[src/rtl/conv_ram_reader_pkg.sv]
// Shared geometry, widths, FSM state and beat layout for the convolution RAM reader.
// CONV_READER_ZERO_PAD_EN selects the same-padded sweep instead of the valid-only sweep.
package conv_ram_reader_pkg;

  localparam int IMG_W   = 8;
  localparam int IMG_H   = 8;
  localparam int K       = 3;
  localparam int NUM_KER = 6;
  localparam int DW      = 8;

  localparam int DATA_DEPTH   = IMG_W * IMG_H;
  localparam int WEIGHT_DEPTH = K * K * NUM_KER;
  localparam int DATA_AW      = $clog2(DATA_DEPTH);
  localparam int WEIGHT_AW    = $clog2(WEIGHT_DEPTH);

`ifdef CONV_READER_ZERO_PAD_EN
  localparam int PAD   = (K - 1) / 2;
  localparam int OUT_H = IMG_H;
  localparam int OUT_W = IMG_W;
`else
  localparam int PAD   = 0;
  localparam int OUT_H = IMG_H - K + 1;
  localparam int OUT_W = IMG_W - K + 1;
`endif

  localparam int KER_W = $clog2(NUM_KER);
  localparam int OY_W  = $clog2(OUT_H);
  localparam int OX_W  = $clog2(OUT_W);
  localparam int TAP_W = $clog2(K);

  typedef enum logic [1:0] {IDLE, RUN, DRAIN, DONE} state_e;

  typedef struct packed {
    logic [DW-1:0] data;
    logic [DW-1:0] weight;
    logic          last_tap;
    logic          last;
  } beat_t;

  localparam int BEAT_W = $bits(beat_t);

  function automatic logic [DATA_AW-1:0] data_addr(input int row, input int col);
    return DATA_AW'(row * IMG_W + col);
  endfunction

  function automatic logic [WEIGHT_AW-1:0] weight_addr(input int ker, input int ky, input int kx);
    return WEIGHT_AW'(ker * K * K + ky * K + kx);
  endfunction

endpackage

[src/rtl/conv_reader_skid_fifo.sv]
// Two-entry FIFO that absorbs the synchronous RAM read latency; head is held stable while
// the consumer stalls.
module conv_reader_skid_fifo
  import conv_ram_reader_pkg::*;
#(
  parameter int unsigned Width = BEAT_W
) (
  input  logic             clk,
  input  logic             rst,
  input  logic             push,
  input  logic [Width-1:0] push_entry,
  input  logic             pop,
  output logic [Width-1:0] head,
  output logic [1:0]       count
);

  logic [Width-1:0] mem_q [2];
  logic             wr_ptr_q;
  logic             rd_ptr_q;
  logic [1:0]       count_q;
  logic             do_push;
  logic             do_pop;

  always_comb begin
    do_pop  = pop && (count_q != 2'd0);
    do_push = push && ((count_q != 2'd2) || do_pop);
  end

  always_ff @(posedge clk) begin
    if (rst) begin
      mem_q[0] <= '0;
      mem_q[1] <= '0;
      wr_ptr_q <= 1'b0;
      rd_ptr_q <= 1'b0;
      count_q  <= 2'd0;
    end else begin
      if (do_push) begin
        mem_q[wr_ptr_q] <= push_entry;
        wr_ptr_q        <= ~wr_ptr_q;
      end
      if (do_pop) begin
        rd_ptr_q <= ~rd_ptr_q;
      end
      count_q <= count_q + {1'b0, do_push} - {1'b0, do_pop};
    end
  end

  assign head  = mem_q[rd_ptr_q];
  assign count = count_q;

endmodule

[src/rtl/conv_ram_reader.sv]
// Sweeps data and weight RAMs in convolution order and streams (pixel, weight) pairs.
// Define CONV_READER_ZERO_PAD_EN for a same-padded sweep with zeroed out-of-image taps.
module conv_ram_reader
  import conv_ram_reader_pkg::*;
(
  input  logic                 clk,
  input  logic                 rst,
  input  logic                 start,
  output logic                 busy,
  output logic                 done,
  output logic [DATA_AW-1:0]   data_ram_raddr,
  output logic                 data_ram_ren,
  input  logic [DW-1:0]        data_ram_rdata,
  output logic [WEIGHT_AW-1:0] weight_ram_raddr,
  output logic                 weight_ram_ren,
  input  logic [DW-1:0]        weight_ram_rdata,
  output logic                 out_valid,
  input  logic                 out_ready,
  output logic [DW-1:0]        out_data,
  output logic [DW-1:0]        out_weight,
  output logic                 out_last_tap,
  output logic                 out_last
);

  state_e           state_q;
  logic             busy_q;
  logic             done_q;
  logic [KER_W-1:0] k_q;
  logic [OY_W-1:0]  oy_q;
  logic [OX_W-1:0]  ox_q;
  logic [TAP_W-1:0] ky_q;
  logic [TAP_W-1:0] kx_q;

  // Read issued last cycle; its RAM data is on rdata this cycle.
  logic inflight_q;
  logic tag_pad_q;
  logic tag_last_tap_q;
  logic tag_last_q;

  logic [1:0] fifo_count;
  beat_t      push_beat;
  beat_t      head_beat;
  logic       pop;
  logic       issue;
  logic       pad_tap;
  logic       drain_empty;
  logic [2:0] occupancy;
  logic       kx_wrap, ky_wrap, ox_wrap, oy_wrap, k_wrap;
  logic       last_tap, last_beat;
  int         row, col;

  always_comb begin
    kx_wrap   = (kx_q == TAP_W'(K - 1));
    ky_wrap   = (ky_q == TAP_W'(K - 1));
    ox_wrap   = (ox_q == OX_W'(OUT_W - 1));
    oy_wrap   = (oy_q == OY_W'(OUT_H - 1));
    k_wrap    = (k_q == KER_W'(NUM_KER - 1));
    last_tap  = kx_wrap && ky_wrap;
    last_beat = last_tap && ox_wrap && oy_wrap && k_wrap;
  end

  always_comb begin
    row = int'(oy_q) + int'(ky_q) - PAD;
    col = int'(ox_q) + int'(kx_q) - PAD;
`ifdef CONV_READER_ZERO_PAD_EN
    pad_tap = (row < 0) || (row >= IMG_H) || (col < 0) || (col >= IMG_W);
`else
    pad_tap = 1'b0;
`endif
  end

  // Credit check: at most two beats may be buffered or in flight after this cycle's pop.
  always_comb begin
    pop         = out_valid && out_ready;
    occupancy   = {1'b0, fifo_count} + {2'b0, inflight_q} - {2'b0, pop};
    issue       = (state_q == RUN) && (occupancy < 3'd2);
    drain_empty = !inflight_q && ((fifo_count == 2'd0) || ((fifo_count == 2'd1) && pop));
  end

  assign data_ram_ren     = issue && !pad_tap;
  assign weight_ram_ren   = issue;
  assign data_ram_raddr   = pad_tap ? '0 : data_addr(row, col);
  assign weight_ram_raddr = weight_addr(int'(k_q), int'(ky_q), int'(kx_q));

  always_comb begin
    push_beat.data     = tag_pad_q ? '0 : data_ram_rdata;
    push_beat.weight   = weight_ram_rdata;
    push_beat.last_tap = tag_last_tap_q;
    push_beat.last     = tag_last_q;
  end

  conv_reader_skid_fifo #(
    .Width (BEAT_W)
  ) u_fifo (
    .clk        (clk),
    .rst        (rst),
    .push       (inflight_q),
    .push_entry (push_beat),
    .pop        (pop),
    .head       (head_beat),
    .count      (fifo_count)
  );

  always_ff @(posedge clk) begin
    if (rst) begin
      state_q        <= IDLE;
      busy_q         <= 1'b0;
      done_q         <= 1'b0;
      k_q            <= '0;
      oy_q           <= '0;
      ox_q           <= '0;
      ky_q           <= '0;
      kx_q           <= '0;
      inflight_q     <= 1'b0;
      tag_pad_q      <= 1'b0;
      tag_last_tap_q <= 1'b0;
      tag_last_q     <= 1'b0;
    end else begin
      inflight_q     <= issue;
      tag_pad_q      <= pad_tap;
      tag_last_tap_q <= last_tap;
      tag_last_q     <= last_beat;
      done_q         <= 1'b0;
      case (state_q)
        IDLE: begin
          if (start) begin
            state_q <= RUN;
            busy_q  <= 1'b1;
            k_q     <= '0;
            oy_q    <= '0;
            ox_q    <= '0;
            ky_q    <= '0;
            kx_q    <= '0;
          end
        end
        RUN: begin
          if (issue) begin
            if (kx_wrap) begin
              kx_q <= '0;
              if (ky_wrap) begin
                ky_q <= '0;
                if (ox_wrap) begin
                  ox_q <= '0;
                  if (oy_wrap) begin
                    oy_q <= '0;
                    k_q  <= k_wrap ? '0 : k_q + 1'b1;
                  end else begin
                    oy_q <= oy_q + 1'b1;
                  end
                end else begin
                  ox_q <= ox_q + 1'b1;
                end
              end else begin
                ky_q <= ky_q + 1'b1;
              end
            end else begin
              kx_q <= kx_q + 1'b1;
            end
            if (last_beat) begin
              state_q <= DRAIN;
            end
          end
        end
        DRAIN: begin
          if (drain_empty) begin
            state_q <= DONE;
            done_q  <= 1'b1;
          end
        end
        DONE: begin
          state_q <= IDLE;
          busy_q  <= 1'b0;
        end
        default: state_q <= IDLE;
      endcase
    end
  end

  assign busy         = busy_q;
  assign done         = done_q;
  assign out_valid    = (fifo_count != 2'd0);
  assign out_data     = head_beat.data;
  assign out_weight   = head_beat.weight;
  assign out_last_tap = head_beat.last_tap;
  assign out_last     = head_beat.last;

endmodule

[config.mk]
export PLATFORM = ihp-sg13g2
export DESIGN_NAME = conv_ram_reader
export DESIGN_NICKNAME = d
export VERILOG_FILES = /design/src/rtl/conv_ram_reader_pkg.sv /design/src/rtl/conv_reader_skid_fifo.sv /design/src/rtl/conv_ram_reader.sv
export SDC_FILE = /design/constraint.sdc
export NUM_CORES = 1
export LEC_CHECK = 0
export BUFFER_PORTS_ARGS = -buffer_cell sg13g2_buf_4
export CORE_MARGIN = 25
export CORE_UTILIZATION = 50
export DETAILED_ROUTE_END_ITERATION = 8
export GPL_ROUTABILITY_DRIVEN = 0
export PLACE_DENSITY = 0.82
export REMOVE_ABC_BUFFERS = 1
export SLEW_MARGIN = 20
export SYNTH_ARGS = -nofsm -noshare
export SYNTH_HDL_FRONTEND = slang
export SYNTH_SLANG_ARGS = --single-unit
[constraint.sdc]
create_clock -name clk -period 1.9 [get_ports clk]
set_clock_uncertainty 0.1 [all_clocks]
set_input_delay 0.57 -clock clk [delete_from_list [all_inputs] [get_ports clk]]
set_output_delay 0.57 -clock clk [all_outputs]
set_load 0.01 [all_outputs]
# After elaboration in Yosys (flattened, before gate mapping)
# Memories as Yosys holds them, arrays and structs flattened. A register that Yosys moved wholly into a read port is not among the register bits.
# Cells that the tools add are included.
[word_totals]
reg_bits = 24
mem_bits_rw = 36
memories = 1
[mem_list]
columns = ["memory", "depth", "word_bits", "rd", "rd_ports_with_merged_regs", "wr", "line", "source"]
rows = [
  ["u_fifo.mem_q", 2, 18, 1, 1, 2, "conv_reader_skid_fifo.sv:17", "logic [Width-1:0] mem_q [2];"],
]
[classes]
add_sub_neg = 14
multipliers = 3
magnitude_cmp = 1
n_eq_ne = 18
n_mux = 45
n_bitwise = 3
reduce_logical = 27
[op_table]
columns = ["op", "n"]
rows = [
  ["$mux 3", 16],
  ["$mux 2", 10],
  ["$mux 18", 1],
  ["$ne 2x2->1 const B", 9],
  ["$pmux 3 s2", 3],
  ["$reduce_or 18->1", 1],
  ["$add 6x4->6", 2],
  ["$mux 1", 11],
  ["$logic_and 1x1->1", 10],
  ["$add 3x1->3 const B", 3],
  ["$eq 3x3->1 const B", 3],
  ["$eq 2x2->1 const B", 4],
  ["$pmux 2 s2", 2],
  ["$pmux 2 s4", 1],
  ["$reduce_and 4->1", 2],
  ["$reduce_and 7->1", 1],
  ["$add 6x2->6", 1],
  ["$mul 5x2->6 const B", 1],
  ["$reduce_and 6->1", 1],
  ["$reduce_bool 2->1", 3],
  ["$mul 3x2->5 const B", 1],
  ["$reduce_and 5->1", 1],
  ["$add 2x1->2 const B", 2],
  ["$add 3x2->4", 1],
  ["other kinds (16)", 21],
]

# Logic depth before layout (Yosys ltp)
# Gate-level depths: netlist of the first run.
[logic_depth]
word_depth = 10
depth_mapped = 7
mapped_depth_nobuf = 6

# Modules after synthesis
# Synthesis of the first run repeated with hierarchy kept, for this count alone.
[hier_totals]
cells_unflattened = 460
hier_area_um2 = 6696.8
[modules_own_cells]
columns = ["mod", "n_inst", "cells_per_inst", "area_per_inst_um2"]
rows = [
  ["conv_reader_skid_fifo", 1, 226, 3607.0],
  ["conv_ram_reader", 1, 234, 3089.8],
]

# Worst setup path before layout of the first run
# Ideal clock, no wire load.
[synth_path]
path_kind = "reg2out"
startpoint = "register k_q[1]"
endpoint = "output weight_ram_raddr[5]"
arrival_ns = 1.120
slack_ns = 0.110
path_stages_with_launch = 7
cell_sequence = "dfrbpq_1 -> buf_16 -> xor2_1 -> nand3b_1 -> nand3_1 -> o21ai_1 -> nand4_1"
[synth_between]
elab_chain_cells = 4
[synth_rtl]
columns = ["item", "line", "source"]
rows = [
  ["from (decl)", "conv_ram_reader.sv:28", "logic [KER_W-1:0] k_q;"],
  ["from (signal assigned)", "conv_ram_reader.sv:146", "k_q <= k_wrap ? '0 : k_q + 1'b1;"],
  ["$mul 3x2->5", "conv_ram_reader_pkg.sv:47", "return WEIGHT_AW'(ker * K * K + ky * K + kx);"],
  ["$mul 5x2->6", "conv_ram_reader_pkg.sv:47", ""],
  ["$add 6x4->6", "conv_ram_reader_pkg.sv:47", ""],
  ["$add 6x2->6", "conv_ram_reader_pkg.sv:47", ""],
  ["to (decl)", "conv_ram_reader.sv:14", "output logic [WEIGHT_AW-1:0] weight_ram_raddr,"],
]
# No other way between the ends.

# Final worst setup path of the first run
[layout_path]
startpoint = "register k_q[1]"
endpoint = "output weight_ram_raddr[3]"
# The elaborated chain is that of the path after synthesis.

==> summary.md, run 1 <==
| Metric | Value |
|---|---|
| Worst setup path category | `reg2out` |
| Distinct cells, synth | `35` |
| Layout Nets | `587` |
| All-Layer GR Usage | `6.71%` |
| TritonCTS clock tree | `built` |
| MaxCap Viol Count | `0` |
| Status | `finished with violations` |
| Clock network fraction of design power | `32.9%` |
| CTS sink cnt | `61` |
| Final antenna-violating net count | `0` |
| Maximum vdd drop | `0.00286 V` |
| Drt initial violations | `226` |
| Worst Path Max Fanout | `5` |
| Die height | `163 um` |
| Slowest cell on crit path | `a221oi_1` |
| TNS Setup | `-0.934 ns` |
| Max clock buf depth | `2` |
| Register area share after synthesis | `47.0%` |
| Tap cells | `0` |
| Final core occ | `66.6%` |
| RSZ-0062 raised after global routing | `yes` |
| DRT Pass-1 Iters | `4` |
| Routed vias | `3,237` |
| DRT Wirelength | `12,500 um` |
| Main synth FF type | `dfrbpq_1` |
| Remaining DRCs | `0` |
| Post-route cell area | `8200 um^2` |
| # rows | `29` |
| Syn Inst Count | `401` |
| Critical Path RT | `1.23 ns` |
| Wirelength per Cell | `22.0 um` |
| Placed Instances | `533` |
| Hold WS | `0.191 ns` |
| Top delay family on crit path | `compound AO/OA/AOI/OAI gates` |
| Warnings from Yosys | `1` |
| Max-fanout violation count | `1` |
| Placeable core region | `12,300 um^2` |
| F_max | `470 MHz` |
| Maximum number of pins on one net before global-route repair | `17` |
| Sequential power share | `59.4%` |
| Initial antenna violation count | `0` |
| Design Power | `3.03 mW` |
| Leak | `311 nW` |
| Area of the mapped netlist | `6360 um^2` |
| Worst-Margin Slew | `0.265 ns` |
| Cell Pwr Density | `369 nW/um^2` |
| Min-Delay Path Class | `reg2reg` |
| Most frequent cells in the layout | `61 x tiehi, 58 x buf_4, 56 x dfrbpq_1` |
| Final setup viols | `7` |
| Die X | `163 um` |
| Commonest non-fill, non-tap cell in the layout | `tiehi` |
| Failing checks | `max-fanout violations, negative setup slack` |
| Headroom to the max-slew limit | `89.4%` |
| Slew Limit Fails | `0` |
| Sw Pwr | `0.498 mW` |
| Congestion Overflow GR | `0` |
| Hold_buf cts | `0` |
| Final period utilization | `112%` |
| TritonCTS buffer count | `17` |
| I/O Pins | `55` |
| IO buf count | `54` |
| Switch share | `16.4%` |
| Initial core utilization | `51.7%` |
| Ant diodes | `0` |
| CP Data Arrival Time | `1.46 ns` |
| Htree depth | `4` |
| Final Hold Viols | `0` |
| Placed cell areas | `7580 um^2` |
| DP Worst Slack | `0.0610 ns` |
| CTS clk-pin slew, worst paths | `0.03 ns` |
| Post-route minimum period | `2.13 ns` |
| Vias/cell | `5.70` |
| Internal power | `2.53 mW` |
| Syn_area_per_cell | `15.9 um^2` |
| Setup WS post-layout | `-0.227 ns` |
| CP Cell Sequence | `xor2_1 > buf_2 > o21ai_1 > nand3_1 > a221oi_1 > xnor2_1 > buf_4` |
| Worst stage delay on the critical path | `0.19 ns` |
| Area of the multi-input gates | `2900 um^2` |
| Area growth syn-to-layout | `28.9%` |
| First-pass GRT wire length | `20,300 um` |
| Filler cells | `598` |
| Layout cell share with drive strength beyond 1 | `18.5%` |
| Die Area | `26,500 um^2` |
| Clock Latency Late Sink | `0.33 ns` |
| CP Capture Type | `output pin` |
| Hpwl dp | `9750 um` |
| Startpoint Class | `flop` |
| Worst Path Buf+Inv | `2` |
| Yosys reg bits | `61` |
| Clk root buf | `buf_4` |
| Logic pwr share | `7.7%` |
| Seq. cell area | `3000 um^2` |
| Finished Layout Cells | `568` |
| Vias in the first global route | `3,216` |
[state kept, by name, summed over array words and instances (netlist names), named ones only]
signal,count
k_q,3
inflight_q,1
busy,1
u_fifo.count,2
oy_q,3
state_q,2
tag_last_q,1
ox_q,3
ky_q,2
kx_q,2
tag_last_tap_q,1
u_fifo.wr_ptr_q,1
u_fifo.rd_ptr_q,1
u_fifo.mem_q,36
done,1
[layer usage]
layer / wire, um / part of all wire [%] / GRT usage [%] / vias to the layer above
Metal1: - / - / - / 1689
Metal2: 6730 / 54 / 17.7 / 1449
Metal3: 5360 / 43 / 9.99 / 97
Metal4: 421 / 3.4 / 0 / 2
Metal5: 4 / 0.032 / 0 / -
[final timing paths]
path                    from             endpoint  slack, ns  depth (start not counted)
setup / recovery      k_q[1]  weight_ram_raddr[3]      -0.23                          7
hold / removal    tag_last_q   u_fifo.mem_q[1][0]       0.19                          2
setup reg to reg  state_q[0]              ky_q[0]       0.40                          6
hold reg to reg   tag_last_q   u_fifo.mem_q[1][0]       0.19                          2
[cells in the mapped netlist, drive strengths merged, types with 6 or more instances]
| cell | number | area (um^2) |
|---|---|---|
| or4 | 7 | 103 |
| a22oi | 21 | 228 |
| nor2 | 25 | 189 |
| dfrbpq | 61 | 2990 |
| nand2 | 54 | 392 |
| nand2b | 9 | 81.6 |
| nand3 | 10 | 90.7 |
| buf | 24 | 312 |
| or2 | 6 | 54.4 |
| o21ai | 44 | 399 |
| xnor2 | 14 | 203 |
| nor3 | 13 | 140 |
| a21oi | 30 | 272 |
| inv | 33 | 185 |
| mux2 | 20 | 363 |
| xor2 | 6 | 87.1 |
[cell type report]
cell class	instances	share of cell area [%]
Sequential cell	61	36.5
Multi-Input combinational cell	282	35.4
Timing Repair Buffer	111	15.4
Tie cell	61	5.40
Clock buffer	17	4.78
Inverter	33	2.28
Clock inverter	3	0.199
[worst min-delay path, delay by kind of cell (launching register included)]
family,cells,cell delay [ns]
AND/OR/NAND/NOR,1,0.04
AO/OA/AOI/OAI,1,0.04
flip-flops,1,0.18
[cell families (layout without fill, tap and decap cells)]
kind of cell | after synthesis | count (layout) | share of synthesized area, %
and+or+nand+nor | 143 | 143 | 19.8
AOI/OAI and AO/OA | 99 | 99 | 15.0
DFF | 61 | 61 | 47.0
buffers and inverters | 57 | 164 | 7.82
xor gates and xnor gates | 20 | 20 | 4.56
muxes | 20 | 20 | 5.71
other | 1 | 61 | 0.114
[power by group through the flow]
stage,Clock (mW),Sequential [mW],Combinational [mW]
2_1_floorplan,0,1.81,0.105
3_3_place_gp,0,1.81,0.212
3_5_place_dp,0,1.81,0.216
4_1_cts,1.02,1.80,0.225
5_1_grt,1.09,1.80,0.259
6_report,0.997,1.80,0.234
[repair_timing]
item / in CTS / in global routing
hold endpoints to repair: 0 / 0
resized for setup: 15 / 7
endpoints found under the setup margin: 9 / 9
setup buffers: 9 / 10
pin swaps: 10 / 10
Power figures use the tool's default switching activity.
==> run 2, diff against run 1 <==
- clock period: 1.9 -> 2.2 ns (I/O delays scaled with it)
==> run 2 against run 1 <==
The flow still finishes with violations (max-fanout violations, negative setup slack); clock-buffer cell count unchanged; total power down 14%; design area down 1.9%; clock power down 14%; core utilization down 1.3 points; global-route usage down 0.16 points; critical path depth unchanged; combinational power down 18%; final cell count down 2.6%.
==> summary.md, run 2 (synthesis results as in run 1) <==
| Metric | Value |
|---|---|
| Layout Nets | `572 (-2.6%)` |
| Area growth syn-to-layout | `26.5%` |
| Initial core utilization | `51.7% (unchanged)` |
| All-Layer GR Usage | `6.55% (-0.16 points)` |
| First-pass GRT wire length | `19,800 um (-2.7%)` |
| Max reg flops | `36 (unchanged)` |
| Clock network fraction of design power | `33.1% (+0.2 points)` |
| IO buf count | `54 (unchanged)` |
| CP Data Arrival Time | `1.48 ns (+0.02 ns)` |
| Sw Pwr | `0.427 mW (-14%)` |
| Die height | `163 um (unchanged)` |
| F_max | `446 MHz` |
| Switch share | `16.4% (-0.044 points)` |
| Sequential power share | `59.6% (+0.2 points)` |
| Failing checks | `max-fanout violations, negative setup slack` |
| Vias in the first global route | `3,156 (-1.9%)` |
| Worst Path Max Fanout | `8 (+3)` |
| Ant diodes | `0 (unchanged)` |
| Hold_buf cts | `0 (unchanged)` |
| Maximum number of pins on one net before global-route repair | `17 (unchanged)` |
| Htree depth | `4 (unchanged)` |
| Max clock buf depth | `2 (unchanged)` |
| Routed vias | `3,215 (-0.68%)` |
| DRT Wirelength | `12,500 um (-0.46%)` |
| Largest Register | `u_fifo.mem_q` |
| CTS clk-pin slew, worst paths | `0.03 ns (about the same)` |
| Post-route minimum period | `2.24 ns` |
| Placed Instances | `525 (-1.5%)` |
| Initial antenna violation count | `0 (unchanged)` |
| RSZ-0062 raised after global routing | `yes` |
| Commonest non-fill, non-tap cell in the layout | `tiehi` |
| Final Hold Viols | `0 (unchanged)` |
| Remaining DRCs | `0 (unchanged)` |
| Min-Delay Path Class | `reg2reg` |
| Final period utilization | `102%` |
| Vias/cell | `5.81 (+2.0%)` |
| Hpwl dp | `9650 um (-1.0%)` |
| Internal power | `2.18 mW (-14%)` |
| I/O Pins | `55 (unchanged)` |
| TNS Setup | `-0.0842 ns (+0.849 ns)` |
| Clock Latency Late Sink | `0.33 ns (about the same)` |
| Leak | `318 nW (+2.2%)` |
| Die Area | `26,500 um^2 (unchanged)` |
| Hold WS | `0.177 ns (-0.0138 ns)` |
| Cell Pwr Density | `324 nW/um^2 (-12%)` |
| DRT Pass-1 Iters | `4 (unchanged)` |
| Worst setup path category | `reg2out` |
| TritonCTS clock tree | `built` |
| Finished Layout Cells | `553 (-2.6%)` |
| Congestion Overflow GR | `0 (unchanged)` |
| Status | `finished with violations` |
| Most frequent cells in the layout | `61 x tiehi, 57 x buf_4, 56 x dfrbpq_1` |
| Layout cell share with drive strength beyond 1 | `17.9% (-0.58 points)` |
| Final core occ | `65.4% (-1.3 points)` |
| TritonCTS buffer count | `17 (unchanged)` |
| Critical Path RT | `1.44 ns (+0.21 ns)` |
| Logic pwr share | `7.4% (-0.3 points)` |
| Final setup viols | `3 (-4)` |
| Clk root buf | `buf_4` |
| CTS sink cnt | `61 (unchanged)` |
| Drt initial violations | `159 (-30%)` |
| Maximum vdd drop | `0.0153 V (+440%)` |
| Setup WS post-layout | `-0.0402 ns (+0.187 ns)` |
| Tap cells | `0 (unchanged)` |
| Final antenna-violating net count | `0 (unchanged)` |
| Worst-Margin Slew | `0.251 ns (-0.0140 ns)` |
| Max-fanout violation count | `1 (unchanged)` |
| Placeable core region | `12,300 um^2 (unchanged)` |
| Wirelength per Cell | `22.5 um (+2.2%)` |
| Die X | `163 um (unchanged)` |
| Startpoint Class | `flop` |
| MaxCap Viol Count | `0 (unchanged)` |
| Headroom to the max-slew limit | `90.0% (+0.56 points)` |
| CP Capture Type | `output pin` |
| Slew Limit Fails | `0 (unchanged)` |
| # rows | `29 (unchanged)` |
[run 2: repair_timing]
| action | 4_1_cts | 5_1_grt |
|---|---|---|
| setup buffers | 7 | 1 |
| resized for setup | 14 | 5 |
| pin swaps | 4 | 7 |
| cloned | 0 | 0 |
| setup endpoints to repair | 6 | 5 |
[run 2: power by group through the flow]
stage          registers [mW]  logic (mW)  clock network, mW
3_3_place_gp             1.56       0.181                  0
2_1_floorplan            1.57      0.0905                  0
4_1_cts                  1.55       0.190              0.873
5_1_grt                  1.55       0.213              0.929
6_report                 1.55       0.192              0.862
3_5_place_dp             1.57       0.184                  0
[run 2: path summary, 6_finish.rpt]
kind              startpoint                   to  slack (ns)  cells after the start
hold / removal    tag_last_q   u_fifo.mem_q[1][0]        0.18                      2
setup reg to reg     ky_q[1]              oy_q[1]        0.62                      9
setup / recovery     kx_q[0]  weight_ram_raddr[3]       -0.04                      7
hold reg to reg   tag_last_q   u_fifo.mem_q[1][0]        0.18                      2
[run 2: final cells by class]
| type | instances | area [um^2] |
|---|---|---|
| Tie cell | 61 | 443 |
| Sequential cell | 61 | 3000 |
| Inverter | 33 | 187 |
| Clock buffer | 17 | 392 |
| Multi-Input combinational cell | 282 | 2880 |
| Clock inverter | 3 | 16.3 |
| Timing Repair Buffer | 96 | 1130 |
| Fill cell | 601 | 4270 |
[run 2: worst max-delay path, cell delays in order (launching register included)]
cell and delay, ns:
dfrbpq_2 0.23, or2_1 0.15, nand2_1 0.09, o21ai_1 0.14
nand3_1 0.11, a221oi_1 0.19, xnor2_1 0.14, buf_4 0.11
[run 2: per-layer routing]
layer   track usage, %  wire (um)  vias up
Metal1               -          -     1655
Metal2            17.0       6840     1469
Metal3            9.97       5250       91
Metal4               0        361        0
Metal5               0          0        -
[run 2: metrics by stage]
step	power (mW)	setup slack [ns]	cell area (um^2)
2_1_floorplan	1.66	-0.176	6480
3_3_place_gp	1.74	0.256	7520
3_5_place_dp	1.75	0.179	7520
4_1_cts	2.62	0.0122	8020
5_1_grt	2.70	-0.162	8050
6_report	2.61	-0.0402	8050
